`src/rtl/rat_intc_pkg.sv`:
```
// Shared definitions for the RAT interrupt controller: FSM states,
// default I/O port map and VECTOR register field positions.
package rat_intc_pkg;

    typedef enum logic [1:0] {
        ST_IDLE    = 2'd0,
        ST_ACTIVE  = 2'd1,
        ST_HOLDOFF = 2'd2
    } intc_state_e;

    localparam logic [7:0] DEF_PORT_STAT = 8'h30;
    localparam logic [7:0] DEF_PORT_MASK = 8'h31;
    localparam logic [7:0] DEF_PORT_LVL  = 8'h32;
    localparam logic [7:0] DEF_PORT_VEC  = 8'h33;

    localparam int unsigned VEC_VALID_BIT = 7;
    localparam int unsigned VEC_IDX_LSB   = 0;
    localparam int unsigned VEC_IDX_W     = 3;

endpackage

```
`src/rtl/rat_irq_sync.sv`:
```
// One request line: 2-flop synchronizer, edge flop and set generation
// (level mode follows the synchronized input, edge mode fires on 0->1).
module rat_irq_sync
    import rat_intc_pkg::*;
(
    input  logic CLK,
    input  logic RESET,
    input  logic irq_i,
    input  logic level_i,
    output logic set_o
);

    logic s1_q, s2_q, s3_q;

    // Synchronize the asynchronous request and keep one delayed copy for edge detect
    always_ff @(posedge CLK) begin
        if (RESET) begin
            s1_q <= 1'b0;
            s2_q <= 1'b0;
            s3_q <= 1'b0;
        end else begin
            s1_q <= irq_i;
            s2_q <= s1_q;
            s3_q <= s2_q;
        end
    end

    // Pending-bit set condition for the selected trigger mode
    always_comb begin
        set_o = level_i ? s2_q : (s2_q & ~s3_q);
    end

endmodule

```
`src/rtl/rat_intr_ctrl.sv`:
```
// RAT CPU interrupt controller: synchronizes IRQ_IN, latches pending bits,
// applies a mask, and drives INTERRUPT with a post-service hold-off.
// Programmed over the CPU port bus (STATUS W1C, MASK, LEVEL).
// Optional macro RAT_INTC_VECTOR_EN adds the read-only VECTOR register.
module rat_intr_ctrl
    import rat_intc_pkg::*;
#(
    parameter int unsigned N_SRC       = 8,
    parameter logic [7:0]  PORT_STAT   = DEF_PORT_STAT,
    parameter logic [7:0]  PORT_MASK   = DEF_PORT_MASK,
    parameter logic [7:0]  PORT_LVL    = DEF_PORT_LVL,
`ifdef RAT_INTC_VECTOR_EN
    parameter logic [7:0]  PORT_VEC    = DEF_PORT_VEC,
`endif
    parameter int unsigned HOLDOFF_CYC = 4
) (
    input  logic             CLK,
    input  logic             RESET,
    input  logic [N_SRC-1:0] IRQ_IN,
    input  logic [7:0]       PORT_ID,
    input  logic [7:0]       OUT_PORT,
    input  logic             IO_STRB,
    output logic [7:0]       IN_DATA,
    output logic             IN_HIT,
    output logic             INTERRUPT
);

    logic [N_SRC-1:0] set_w, clr_w, masked_w;
    logic [N_SRC-1:0] pend_q, pend_d, mask_q, level_q;
    logic             act_w, wr_stat_w, wr_mask_w, wr_lvl_w;
    intc_state_e      state_q;
    logic [3:0]       cnt_q;
    logic             intr_q;

    for (genvar g = 0; g < N_SRC; g++) begin : g_sync
        rat_irq_sync u_sync (
            .CLK     (CLK),
            .RESET   (RESET),
            .irq_i   (IRQ_IN[g]),
            .level_i (level_q[g]),
            .set_o   (set_w[g])
        );
    end

    // Port write decode and pending-bit next state (set wins over clear)
    always_comb begin
        wr_stat_w = IO_STRB && (PORT_ID == PORT_STAT);
        wr_mask_w = IO_STRB && (PORT_ID == PORT_MASK);
        wr_lvl_w  = IO_STRB && (PORT_ID == PORT_LVL);
        clr_w     = wr_stat_w ? OUT_PORT[N_SRC-1:0] : '0;
        pend_d    = set_w | (pend_q & ~clr_w);
        masked_w  = pend_q & mask_q;
        act_w     = |masked_w;
    end

    // Pending, mask and level registers
    always_ff @(posedge CLK) begin
        if (RESET) begin
            pend_q  <= '0;
            mask_q  <= '0;
            level_q <= '0;
        end else begin
            pend_q <= pend_d;
            if (wr_mask_w) mask_q  <= OUT_PORT[N_SRC-1:0];
            if (wr_lvl_w)  level_q <= OUT_PORT[N_SRC-1:0];
        end
    end

    // Request FSM with registered INTERRUPT and hold-off counter
    always_ff @(posedge CLK) begin
        if (RESET) begin
            state_q <= ST_IDLE;
            cnt_q   <= '0;
            intr_q  <= 1'b0;
        end else begin
            case (state_q)
                ST_IDLE: begin
                    if (act_w) begin
                        state_q <= ST_ACTIVE;
                        intr_q  <= 1'b1;
                    end
                end
                ST_ACTIVE: begin
                    if (!act_w) begin
                        intr_q <= 1'b0;
                        if (HOLDOFF_CYC == 0) begin
                            state_q <= ST_IDLE;
                        end else begin
                            state_q <= ST_HOLDOFF;
                            cnt_q   <= 4'(HOLDOFF_CYC);
                        end
                    end
                end
                ST_HOLDOFF: begin
                    if (cnt_q == 4'd1) begin
                        state_q <= ST_IDLE;
                        cnt_q   <= '0;
                    end else begin
                        cnt_q <= cnt_q - 4'd1;
                    end
                end
                default: begin
                    state_q <= ST_IDLE;
                    cnt_q   <= '0;
                    intr_q  <= 1'b0;
                end
            endcase
        end
    end

    assign INTERRUPT = intr_q;

`ifdef RAT_INTC_VECTOR_EN
    logic [VEC_IDX_W-1:0] vidx_w;
    logic                 vfound_w;
    logic [7:0]           vec_w;

    // Priority encode the lowest-numbered active source into VECTOR
    always_comb begin
        vidx_w   = '0;
        vfound_w = 1'b0;
        for (int unsigned i = 0; i < N_SRC; i++) begin
            if (masked_w[i] && !vfound_w) begin
                vidx_w   = i[VEC_IDX_W-1:0];
                vfound_w = 1'b1;
            end
        end
        vec_w = '0;
        vec_w[VEC_VALID_BIT] = act_w;
        vec_w[VEC_IDX_LSB +: VEC_IDX_W] = vidx_w;
    end
`endif

    // Combinational read mux; unmapped ports read zero with IN_HIT low
    always_comb begin
        IN_DATA = '0;
        IN_HIT  = 1'b0;
        if (PORT_ID == PORT_STAT) begin
            IN_DATA = 8'(pend_q);
            IN_HIT  = 1'b1;
        end else if (PORT_ID == PORT_MASK) begin
            IN_DATA = 8'(mask_q);
            IN_HIT  = 1'b1;
        end else if (PORT_ID == PORT_LVL) begin
            IN_DATA = 8'(level_q);
            IN_HIT  = 1'b1;
        end
`ifdef RAT_INTC_VECTOR_EN
        else if (PORT_ID == PORT_VEC) begin
            IN_DATA = vec_w;
            IN_HIT  = 1'b1;
        end
`endif
    end

endmodule

```
`config.mk`:
```
export PLATFORM = ihp-sg13g2
export DESIGN_NAME = rat_intr_ctrl
export DESIGN_NICKNAME = d
export VERILOG_FILES = /design/src/rtl/rat_intc_pkg.sv /design/src/rtl/rat_irq_sync.sv /design/src/rtl/rat_intr_ctrl.sv
export SDC_FILE = /design/constraint.sdc
export NUM_CORES = 1
export LEC_CHECK = 0
export ABC_AREA = 1
export ABC_CLOCK_PERIOD_IN_PS = 1200
export BUFFER_PORTS_ARGS = -buffer_cell sg13g2_buf_2
export CAP_MARGIN = 20
export CORE_UTILIZATION = 57
export CTS_BUF_LIST = sg13g2_buf_16
export CTS_CLUSTER_SIZE = 5
export DETAILED_ROUTE_END_ITERATION = 6
export PLACE_DENSITY_LB_ADDON = 0.05
export SYNTH_ARGS = -nofsm -noshare
export SYNTH_HDL_FRONTEND = slang
export SYNTH_HIERARCHICAL = 1
export SYNTH_SLANG_ARGS = --single-unit
export TNS_END_PERCENT = 1
```
`constraint.sdc`:
```
create_clock -name CLK -period 1.2 [get_ports CLK]
set_input_delay 0.18 -clock CLK [delete_from_list [all_inputs] [get_ports CLK]]
set_output_delay 0.18 -clock CLK [all_outputs]
set_load 0.05 [all_outputs]
```
# After elaboration in Yosys (flattened, before gate mapping)
# Cells that the tools add are included.
# classes
addsub	1
eq_ne	9
n_mux	25
bitwise_logic	22
reduce_logical	8
# ops
op	count
$mux 8	4
$eq 8x6->1 const B	3
$and 8x8->8	2
$mux 1	13
$pmux 4 s3	1
$not 1->1	10
$and 1x1->1	8
$mux 4	2
$not 8->8	1
$or 8x8->8	1
$reduce_or 8->1	1
$mux 2	3
$ne 2x2->1 const B	3
$pmux 2 s3	1
$reduce_and 3->1	2
$eq 4x1->1 const B	1
$sub 4x1->4 const B	1
$logic_and 1x1->1	3
$pmux 1 s3	1
$eq 2x1->1 const B	1
$eq 2x2->1 const B	1
$logic_not 2->1	1
$reduce_and 2->1	1
# word_totals
regBits	55
in_bits	27
out_inout_bits	10
wordCells	95

# Logic depth before layout (Yosys ltp)
# Gate-level depths: netlist of run 1.
# logic_depth
ltp_word	6
ltp_mapped	10
depth_no_buf	9

# By module
# The synthesis of run 1 kept the hierarchy.
# modules_own_cells
module	instances	cells_each	area_per_inst_um2	seq_area_each_um2
rat_intr_ctrl	1	218	3079.0	1518.7
rat_irq_sync	8	10	206.8	147.0

# Least setup slack after synthesis of run 1
# No wires, ideal clock.
# synth_path
kind	in2out
startpoint	input port PORT_ID[4]
endpoint	output port IN_DATA[0]
arrival_ns	0.946
required_time_ns	1.020
path_slack_ns	0.074
stages	10
n_path_buf	2
cell_sequence	nand2_2 inv_1 nand2_2 inv_2 nand2b_1 nor2b_1 buf_2 buf_8 nand2_1 nand3_1
# synth_between
elab_chain_len	4
word_cells_on_any_way	6
cone_classes	eq/ne (3); mux (3)
# synth_lines
element	line	rtl
from (decl)	rat_intr_ctrl.sv:20	input logic [7:0] PORT_ID,
$eq 8x6->1	rat_intr_ctrl.sv:144	end else if (PORT_ID == PORT_LVL) begin
$mux 8	rat_intr_ctrl.sv:144	
$mux 8	rat_intr_ctrl.sv:141	end else if (PORT_ID == PORT_MASK) begin
$mux 8 (*)	rat_intr_ctrl.sv:138	if (PORT_ID == PORT_STAT) begin
to (decl)	rat_intr_ctrl.sv:23	output logic [7:0] IN_DATA,
# Every way passes the cells marked *; elsewhere a longest branch is shown, timed or not.

# Worst setup path in the final report of run 1
# layout_path
startpoint	input port PORT_ID[4]
endpoint	output port IN_DATA[3]
# The elaborated chain is that of the path after synthesis.

==> impl_results.md, run 1 <==
* DR WL/cell at 19.2 um
* Critical path arrival at about 0.95 ns
* Ys flop type: dfrbpq_1
* Commonest non-fill, non-tap cell in the layout: nand2_1
* TritonCTS clock tree: done
* Initial antenna violation count at 0
* Setup Skew at approximately 0.0024 ns
* Vias/cell at roughly 4.9
* Worst vdd ir at ~21 mV
* Port bufs at 36
* Rel. slew slack at between 90 and 100%
* Design area at between 5000 and 6000 um2
* Cells after Synth at approximately 300
* Synthesized area per cell at around 16 um2
* Setup tns final at 0 ns
* CTS Sinks at 55
* Pleak at around 150 nW
* Library cells used by synthesis at 23
* Vias in the first global route at approximately 2,100
* Clock Root Buffer: buf_16
* # diodes at 0
* GR Util All Layers at roughly 7.3%
* Routing usage on Metal2 at roughly a fifth
* Worst skew pair latency at roughly 0.16 ns
* Worst-path clk slew at 0.02 ns
* Core area at between 7000 and 8000 um2
* Share of post-route cells with drive strength above 1 at a little under a fifth
* Sequential area share after synthesis at a little under three fifths
* Largest net degree at the start of global routing at 9
* Flops & latches, synth at between 50 and 60
* I/O pin total at 37
* Tot Pwr at between 4 and 5 mW
* Chip Width at between 100 and 150 um
* F_max at approximately 880 MHz
* Max-cap violations at 0
* ANT nets after route at 0
* Die Span Y at about 130 um
* Outcome: complete, no violations
* Setup violators final at 0
* CP max FO at 5
* RSZ-0062 raised after global routing: yes
* Pre-antenna DRT Iters at 4
* First-pass GRT wire length at roughly 13,000 um
* Cell Area, Synth at roughly 4700 um2
* Grt total ovfl at 0
* DP HPWL at about 6000 um
* Yosys warns at 11
* PwrDens at between 700 and 800 nW/um2
* Final nets at around 440
* Metal3 Use GR at between 10% and 20%
* Initial Util at between 60 and 70%
* Tapcells at 0
* Final Hold Viols at 0
* FF-to-FF path depth at 7
* Worst min path class: in -> reg
* H-tree levels at 3
* Filler Cell Count at ~370
* DR DRC count at 0
* Metal4 usage at 0%
* Fin crit period at between 1 and 1.5 ns
* Area grow syn2layout at 26.7%
* Die Area at roughly 16,000 um2
* DR vias at approximately 2,000
* # rows at 23
* GP Congestion at ~0.47
* Initial detailed-routing violation count at 77
* Worst-margin pin slew at about 0.20 ns
* Slew Viols, Final at 0
* Clk buf depth at 2
* Drt total wl at ~7900 um
* Share of the clock period used by the worst path at between 90 and 100%
* Placed cell area at between 5000 and 6000 um2
* Startpoint types: input port
* Gr busiest metal: Metal2
* Hold Path Depth at 2
* WS Path Type: in -> out
* Max-fanout violation count at 0
* Required @ worst endpoint at between 1 and 1.5 ns
* Most frequent cells in the layout: 58 x nand2_1, 55 x dfrbpq_1, 55 x tiehi, 33 x buf_2, 30 x nand3_1
* Setup crit end kind: primary output
* Number of buffers created by CTS at 9
## critical path, cell delays in order
cell and delay [ns]:
buf_2 0.06, nand2_2 0.04, inv_1 0.04, nand2_2 0.06
nor3_2 0.19, buf_1 0.14, nand2_1 0.06, nand3_1 0.05
buf_2 0.14
## final cells by class
type                       count  area, um2  share of cell area, %
sequential                    55       2690                   44.9
multi-input combinational    194       1700                   28.3
timing repair buffer          63        601                   10.0
clock buffer                   9        408                   6.81
tie                           55        399                   6.66
inverter                      32        192                   3.21
clock inverter                 1       5.44                 0.0908
## per-layer routing
layer / up-vias / wire, um
Metal2: 825 / 4560
Metal1: 1152 / -
Metal5: - / 0
Metal4: 0 / 144
Metal3: 22 / 3170
## final timing paths
check                              from                     to  slack, ns
setup / recovery             PORT_ID[4]             IN_DATA[3]       0.07
hold / removal                IRQ_IN[3]  g_sync[3].u_sync/s1_q       0.17
setup reg to reg              pend_q[2]             state_q[1]       0.31
hold reg to reg   g_sync[5].u_sync/s1_q  g_sync[5].u_sync/s2_q       0.25
## cells by family (layout without fill, tap and decap cells)
logic type / Yosys count / in the layout / synth area share [%]
simple gates: 150 / 150 / 26.1
other cells: 9 / 55 / 1.38
buf+inv: 40 / 105 / 6.02
flops: 55 / 55 / 56.9
compound gates: 43 / 43 / 9.24
xor+xnor: 1 / 1 / 0.307
## power by group
group / total, mW / switching, mW / internal [mW]
Clock: 1.58 / 0.491 / 1.09
Combinational: 0.133 / 0.0787 / 0.0543
Sequential: 2.55 / 0.0131 / 2.54
Total: 4.27 / 0.583 / 3.68
## state kept, by name, summed over array words and instances (netlist names)
register and count:
cnt_q 4, pend_q 8, level_q 8, g_sync.u_sync/s2_q 8, mask_q 8, INTERRUPT 1, g_sync.u_sync/s3_q 8, g_sync.u_sync/s1_q 8
state_q 2
## per-stage QoR
step	cells	hold WS, ns	util [%]	setup WS [ns]
floorplan	344	0.233	-	0.0742
global placement	396	0.247	69.8	0.0257
global route	409	0.159	76.0	-0.0205
finish	409	0.171	76.0	0.0654
detailed placement	396	0.248	69.8	-0.0338
CTS	407	0.159	75.3	0.00564
## cells in the mapped netlist, types with 2 or more instances
library cell | n | share of area [%]
nand2b_1 | 2 | 0.38
nor2b_1 | 28 | 5.4
a21oi_2 | 8 | 2.5
buf_8 | 2 | 1.0
nand2_1 | 59 | 9.0
inv_1 | 23 | 2.6
o21ai_1 | 12 | 2.3
inv_2 | 9 | 1.4
buf_1 | 4 | 0.61
dfrbpq_1 | 55 | 57
buf_2 | 2 | 0.38
tiehi | 9 | 1.4
nor2_2 | 2 | 0.46
nand3_1 | 30 | 5.7
nand2_2 | 3 | 0.69
a21oi_1 | 22 | 4.2
nor2_1 | 22 | 3.4
## timing repair
item,4_1_cts,5_1_grt
hold buffers,0,0
pin swaps,0,2
setup endpoints to repair,4,12
resized for setup,2,9
setup buffers,1,2
No activity file was read; power rests on OpenSTA's default activity.
==> run 2, diff against run 1 <==
ABC_CLOCK_PERIOD_IN_PS = 1000   (was 1200)
CORE_UTILIZATION = 51   (was 57)
CTS_BUF_LIST = default   (was sg13g2_buf_16)
clock period = 1 ns   (was 1.2 ns; I/O delays follow)
==> run 2 against run 1 <==
  * Routed wire length decreased by 6.2%
  * Non-clock buffer count increased by 12
  * Design area increased by 1.2%
  * Register-to-register slack got worse by 0.21 ns
  * Via count increased by 1.6%
  * Total power decreased by 6.5%
  * Flip-flop and latch count unchanged
  * Clock power decreased by 51%
  * Critical path type unchanged
  * The flow now finishes with violations (negative setup slack)
==> impl_results.md, run 2 (synthesized netlist as in run 1, its figures left out) <==
* Drt total wl at 7380 um (-6.2%)
* Setup Skew at 0.00810 ns (+0.00567 ns)
* Routed length on Metal4 at 161 um (+12%)
* Worst vdd ir at 5.37 mV (-75%)
* Outcome: finished with violations
* Clk buf depth at 2 (unchanged)
* DR DRC count at 0 (unchanged)
* Setup crit end kind: primary output
* GR Util All Layers at 6.31% (-1.0 points)
* Required @ worst endpoint at 0.85 ns (-0.17 ns)
* Sequential power share at 76.2% (+16 points)
* Tot Pwr at 3.99 mW (-6.5%)
* Filler Cell Count at 459 (+26%)
* Tapcells at 0 (unchanged)
* Initial detailed-routing violation count at 80 (+3.9%)
* Worst hold slack at 0.0654 ns (-0.106 ns)
* Share of post-route cells with drive strength above 1 at 22.6% (+3.5 points)
* Chip Width at 131 um (+4.1%)
* Violated checks: negative setup slack
* WL Metal2 at 4040 um (-11%)
* DP HPWL at 5540 um (-7.3%)
* Slew Viols, Final at 0 (unchanged)
* Worst setup margin at -0.0359 ns (-0.101 ns)
* Final nets at 449 (+2.7%)
* CP max FO at 8 (+3)
* Most frequent cells in the layout: 55 x dfrbpq_1, 55 x tiehi, 50 x nand2_1, 30 x nand3_1, 30 x buf_2
* Grt total ovfl at 0 (unchanged)
* Final Hold Viols at 0 (unchanged)
* Share of the clock period used by the worst path at 104%
* Fin crit period at between 1 and 1.5 ns
* # rows at 25 (+8.7%)
* Placed cell area at 5600 um2 (+1.7%)
* Total net switching power at 0.551 mW (-5.5%)
* Max-cap violations at 0 (unchanged)
* Critical path arrival at 0.89 ns (-0.06 ns)
* Worst-path clk slew at 0.05 ns (+0.03 ns)
* Largest net degree at the start of global routing at 9 (unchanged)
* First-pass GRT wire length at 12,400 um (-5.6%)
* Port bufs at 36 (unchanged)
* F_max at approximately 970 MHz
* H-tree levels at 3 (unchanged)
* Number of buffers created by CTS at 9 (unchanged)
* DR WL/cell at 17.5 um (-8.9%)
* Clock Root Buffer: buf_4
* Worst-margin pin slew at 0.217 ns (+0.0160 ns)
* Vias in the first global route at 2,160 (+0.84%)
* Clk pwr share at 19.5% (-18 points)
* CTS Sinks at 55 (unchanged)
* Initial antenna violation count at 0 (unchanged)
* Area grow syn2layout at 28.2%
* Reg area at 2690 um2 (unchanged)
* Setup tns final at -0.240 ns (-0.240 ns)
* Design area at 6070 um2 (+1.2%)
* Pleak at 222 nW (+46%)
* GP Congestion at 0.488 (+4.3%)
* I/O pin total at 37 (unchanged)
* # diodes at 0 (unchanged)
* DR vias at 2,031 (+1.6%)
* Area of the multi-input gates at 1730 um2 (+2.1%)
* RSZ-0062 raised after global routing: yes
* Top sig layer: Metal4
* Max-fanout violation count at 0 (unchanged)
* Core area at 9070 um2 (+15%)
* Worst skew pair latency at 0.24 ns (+0.08 ns)
* Rel. slew slack at 91.4% (-0.64 points)
* TritonCTS clock tree: done
* Metal3 routed WL at 3170 um (+0.19%)
* Sw Ratio at 13.8% (+0.15 points)
* Gate power share at 4.3% (+1.2 points)
* ANT nets after route at 0 (unchanged)
* Int Power at 3.44 mW (-6.6%)
* Pre-antenna DRT Iters at 4 (unchanged)
* Startpoint types: input port
* Setup WS pre-CTS at -0.120 ns (-0.0860 ns)
* Die Area at 17,300 um2 (+8.4%)
* Worst min path class: in -> reg
* Final Util at 66.9% (-9.1 points)
* Setup violators final at 9 (+9)
* WS Path Type: in -> out
* Finished Layout Cells at 421 (+2.9%)
* Vias/cell at 4.82 (-1.3%)
* PwrDens at 657 nW/um2 (-7.6%)
* Dpl cells at 400 (+1.0%)
* Die Span Y at 131 um (+4.1%)
* Initial Util at 52.2% (-7.8 points)
## run 2: cell type report
class | instances | area share, %
clock buffer | 9 | 2.15
timing repair buffer | 75 | 15.0
tie | 55 | 6.58
inverter | 32 | 3.17
clock inverter | 1 | 0.0897
multi-input combinational | 194 | 28.6
sequential | 55 | 44.4
## run 2: layer usage
metal   vias up  GRT usage (%)
Metal1     1175              -
Metal2      840           16.2
Metal3       16           9.73
Metal4        0          0.137
Metal5        -              0
## run 2: worst max-delay path, cell delays in order
cell and delay [ns]:
buf_2 0.06, nor2_2 0.07, nand2_2 0.07, nand2b_1 0.11, nor2b_2 0.10, buf_8 0.12, nand2_2 0.05, nand3_1 0.06
buf_8 0.10
## run 2: timing repair
item | in CTS | in global routing
setup buffers | 6 | 5
hold endpoints to repair | 0 | 0
resized for setup | 31 | 6
hold buffers | 0 | 0
setup endpoints to repair | 8 | 9
pin swaps | 4 | 4
## run 2: worst paths after layout
check                                           start                     to  slack (ns)  cells after the start
worst max-delay path                       PORT_ID[3]             IN_DATA[5]       -0.04                      9
worst min-delay path                        IRQ_IN[7]  g_sync[7].u_sync/s1_q        0.07                      2
worst max register to register              pend_q[2]               cnt_q[2]        0.10                      6
worst min register to register  g_sync[3].u_sync/s1_q  g_sync[3].u_sync/s2_q        0.26                      1
## run 2: power by group through the flow
stage / sequential, mW / clock, mW / combinational, mW
final: 3.04 / 0.780 / 0.171
after global routing: 3.04 / 0.899 / 0.194
after CTS: 3.04 / 0.820 / 0.168
after detailed placement: 3.08 / 0 / 0.156
after global placement: 3.08 / 0 / 0.154
after floorplan: 3.08 / 0 / 0.0823
==> run 3, diff against run 2 <==
CORE_UTILIZATION = 46   (was 51)
==> run 3 against run 2 <==
  * The run still ends with negative setup slack unresolved
  * Sequential share of layout area rose by 0.20 points
  * Non-clock buffer count down 4
  * Worst setup slack worse by 0.019 ns
  * Critical endpoint is now IN_DATA[6]
  * Largest cell class unchanged
==> impl_results.md, run 3 (synthesized netlist as in run 1, its figures left out) <==
* Outcome: finished with violations
* Violated checks: negative setup slack
* Top delay family on crit path: simple AND/OR/NAND/NOR gates
* Critical path arrival at 0.90 ns (about the same)
* Initial detailed-routing violation count at 117 (+46%)
* Area grow syn2layout at 27.6%
* Flop2flop setup slack at 0.10 ns (about the same)
* Worst Hold Endpoint: g_sync[4].u_sync/s1_q
* Final nets at 445 (-0.89%)
* DR WL/cell at 18.1 um (+3.3%)
* Max-fanout violation count at 0 (unchanged)
* Setup Skew at 0.00293 ns (-0.00517 ns)
* F_max at 948 MHz (-1.8%)
* Startpoint types: input port
* Top sig layer: Metal4
* Crit. Startpoint: PORT_ID[7]
* Reg area at 2690 um2 (unchanged)
* WL Metal2 at 4210 um (+4.1%)
* Design area at 6040 um2 (-0.45%)
* Worst path max stage delay at 0.11 ns (about the same)
* Fin crit period at 1.05 ns (+0.0191 ns)
* # rows at 26 (+4.0%)
* Initial antenna violation count at 0 (unchanged)
* # diodes at 0 (unchanged)
* Worst hold slack at 0.0644 ns (-0.00106 ns)
* CP max FO at 7 (-1)
* Final Hold Viols at 0 (unchanged)
* Area of the multi-input gates at 1720 um2 (-0.63%)
* Worst setup margin at -0.0550 ns (-0.0191 ns)
* Initial Util at 47.8% (-4.4 points)
* Routed length on Metal4 at 126 um (-22%)
* Vias/cell at 4.84 (+0.31%)
* Sw Ratio at 13.6% (-0.24 points)
* Die Area at 18,600 um2 (+7.9%)
* Hold Path Depth at 2 (unchanged)
* Total net switching power at 0.542 mW (-1.7%)
* Pleak at 272 nW (+23%)
* Filler Cell Count at 541 (+18%)
* Int Power at 3.45 mW (+0.23%)
* Setup crit end kind: primary output
* PwrDens at 660 nW/um2 (+0.41%)
* Share of the clock period used by the worst path at 105% (+1.9 points)
* Number of buffers created by CTS at 9 (unchanged)
* Placed cell area at 5590 um2 (-0.16%)
* DR DRC count at 0 (unchanged)
* RR Startpoint: pend_q[4]
* RR Endpoint: cnt_q[2]
* CTS Sinks at 55 (unchanged)
* Vias in the first global route at 2,066 (-4.4%)
* RSZ-0062 raised after global routing: yes
* First-pass GRT wire length at 12,200 um (-1.2%)
* Largest net degree at the start of global routing at 9 (unchanged)
* GR Util All Layers at 5.95% (-0.36 points)
* DP HPWL at 5750 um (+3.8%)
* Pre-antenna DRT Iters at 4 (unchanged)
* DR vias at 2,018 (-0.64%)
* Clk pwr share at 19.3% (-0.2 points)
* Drt total wl at 7550 um (+2.3%)
* Setup violators final at 8 (-1)
* Metal3 routed WL at 3210 um (+1.2%)
* Slew Viols, Final at 0 (unchanged)
* I/O pin total at 37 (unchanged)
* Chip Width at 136 um (+3.9%)
* Worst-path cell chain: buf_16 -> nor2_2 -> nand2_2 -> inv_2 -> nand2b_1 -> nor2b_2 -> buf_8 -> nand2_2 -> nand3_1 -> buf_8
* GP Congestion at 0.463 (-5.1%)
* Worst skew pair latency at 0.23 ns (about the same)
* Final Util at 61.0% (-5.9 points)
* Grt total ovfl at 0 (unchanged)
* ANT nets after route at 0 (unchanged)
* Die Span Y at 136 um (+3.9%)
* TritonCTS clock tree: done
* Core area at 9910 um2 (+9.2%)
* Worst-margin pin slew at 0.202 ns (-0.0144 ns)
* Gate power share at 4.5% (+0.2 points)
* Required @ worst endpoint at 0.85 ns (about the same)
* Worst vdd ir at 6.10 mV (+14%)
* FF-to-FF path depth at 7 (+1)
* Clk buf depth at 2 (unchanged)
* Setup WS pre-CTS at -0.124 ns (-0.00399 ns)
* Critical path's slowest cell: nor2b_2
* Port bufs at 36 (unchanged)
* Sum of buffers and inverters on the critical path at 4 (+1)
* Worst-path clk slew at 0.05 ns (about the same)
* Worst min path class: in -> reg
* Clock Root Buffer: buf_4
* Most frequent cells in the layout: 55 x dfrbpq_1, 55 x tiehi, 51 x nand2_1, 30 x nand3_1, 28 x buf_2
* Max-cap violations at 0 (unchanged)
* Rel. slew slack at 91.9% (+0.57 points)
* Tapcells at 0 (unchanged)
* Hold_sp: IRQ_IN[4]
* H-tree levels at 3 (unchanged)
* WS Path Type: in -> out
* Sequential power share at 76.3% (about the same)
* Share of post-route cells with drive strength above 1 at 21.6% (-0.98 points)
-- run 3: changes by cell type in the layout (fill, tap and decap cells not counted), sizes merged --
cell and change:
buf -4
-- run 3: cell type report --
class,instances,share of cell area (%)
Clock buffer,9,2.16
Multi-Input combinational cell,194,28.5
Tie cell,55,6.61
Inverter,32,3.21
Sequential cell,55,44.6
Clock inverter,1,0.0901
Timing Repair Buffer,71,14.8
-- run 3: worst max-delay path by stage --
stage	endpoint	slack, ns	cells past startpoint
detailed placement	IN_DATA[1]	-0.12	9
global route	IN_DATA[1]	-0.13	10
floorplan	IN_DATA[0]	-0.05	10
CTS	IN_DATA[5]	-0.05	11
finish	IN_DATA[6]	-0.05	10
global placement	IN_DATA[1]	-0.12	9
-- run 3: worst register-to-register path: stages, from the launching register on --
cell	delay (ns)
dfrbpq_1	0.20
nand2_1	0.05
nand2_1	0.07
nor2_1	0.11
nand2_1	0.12
nor2_1	0.12
nor2b_1	0.05
a21oi_1	0.07
-- run 3: timing repair --
item / 4_1_cts / 5_1_grt
setup endpoints to repair: 8 / 9
resized for setup: 30 / 4
pin swaps: 5 / 4
setup buffers: 5 / 0
hold buffers: 0 / 0
-- run 3: stage by stage --
step	setup TNS, ns	std cells	total power, mW
after floorplan	-0.418	344	3.16
after global placement	-1.78	402	3.23
after detailed placement	-2.15	402	3.24
after CTS	-0.259	417	4.01
after global routing	-0.893	417	4.13
final	-0.334	417	3.99
-- run 3: layer usage --
metal / GRT usage, % / up-vias
Metal4: 0 / 0
Metal1: - / 1170
Metal3: 9.32 / 22
Metal2: 15.1 / 826
Metal5: 0 / -
-- run 3: power groups by stage --
stage | combinational, mW | sequential, mW | clock [mW]
floorplan | 0.0823 | 3.08 | 0
global placement | 0.154 | 3.08 | 0
detailed placement | 0.155 | 3.08 | 0
CTS | 0.167 | 3.04 | 0.807
global route | 0.199 | 3.04 | 0.888
finish | 0.178 | 3.04 | 0.768
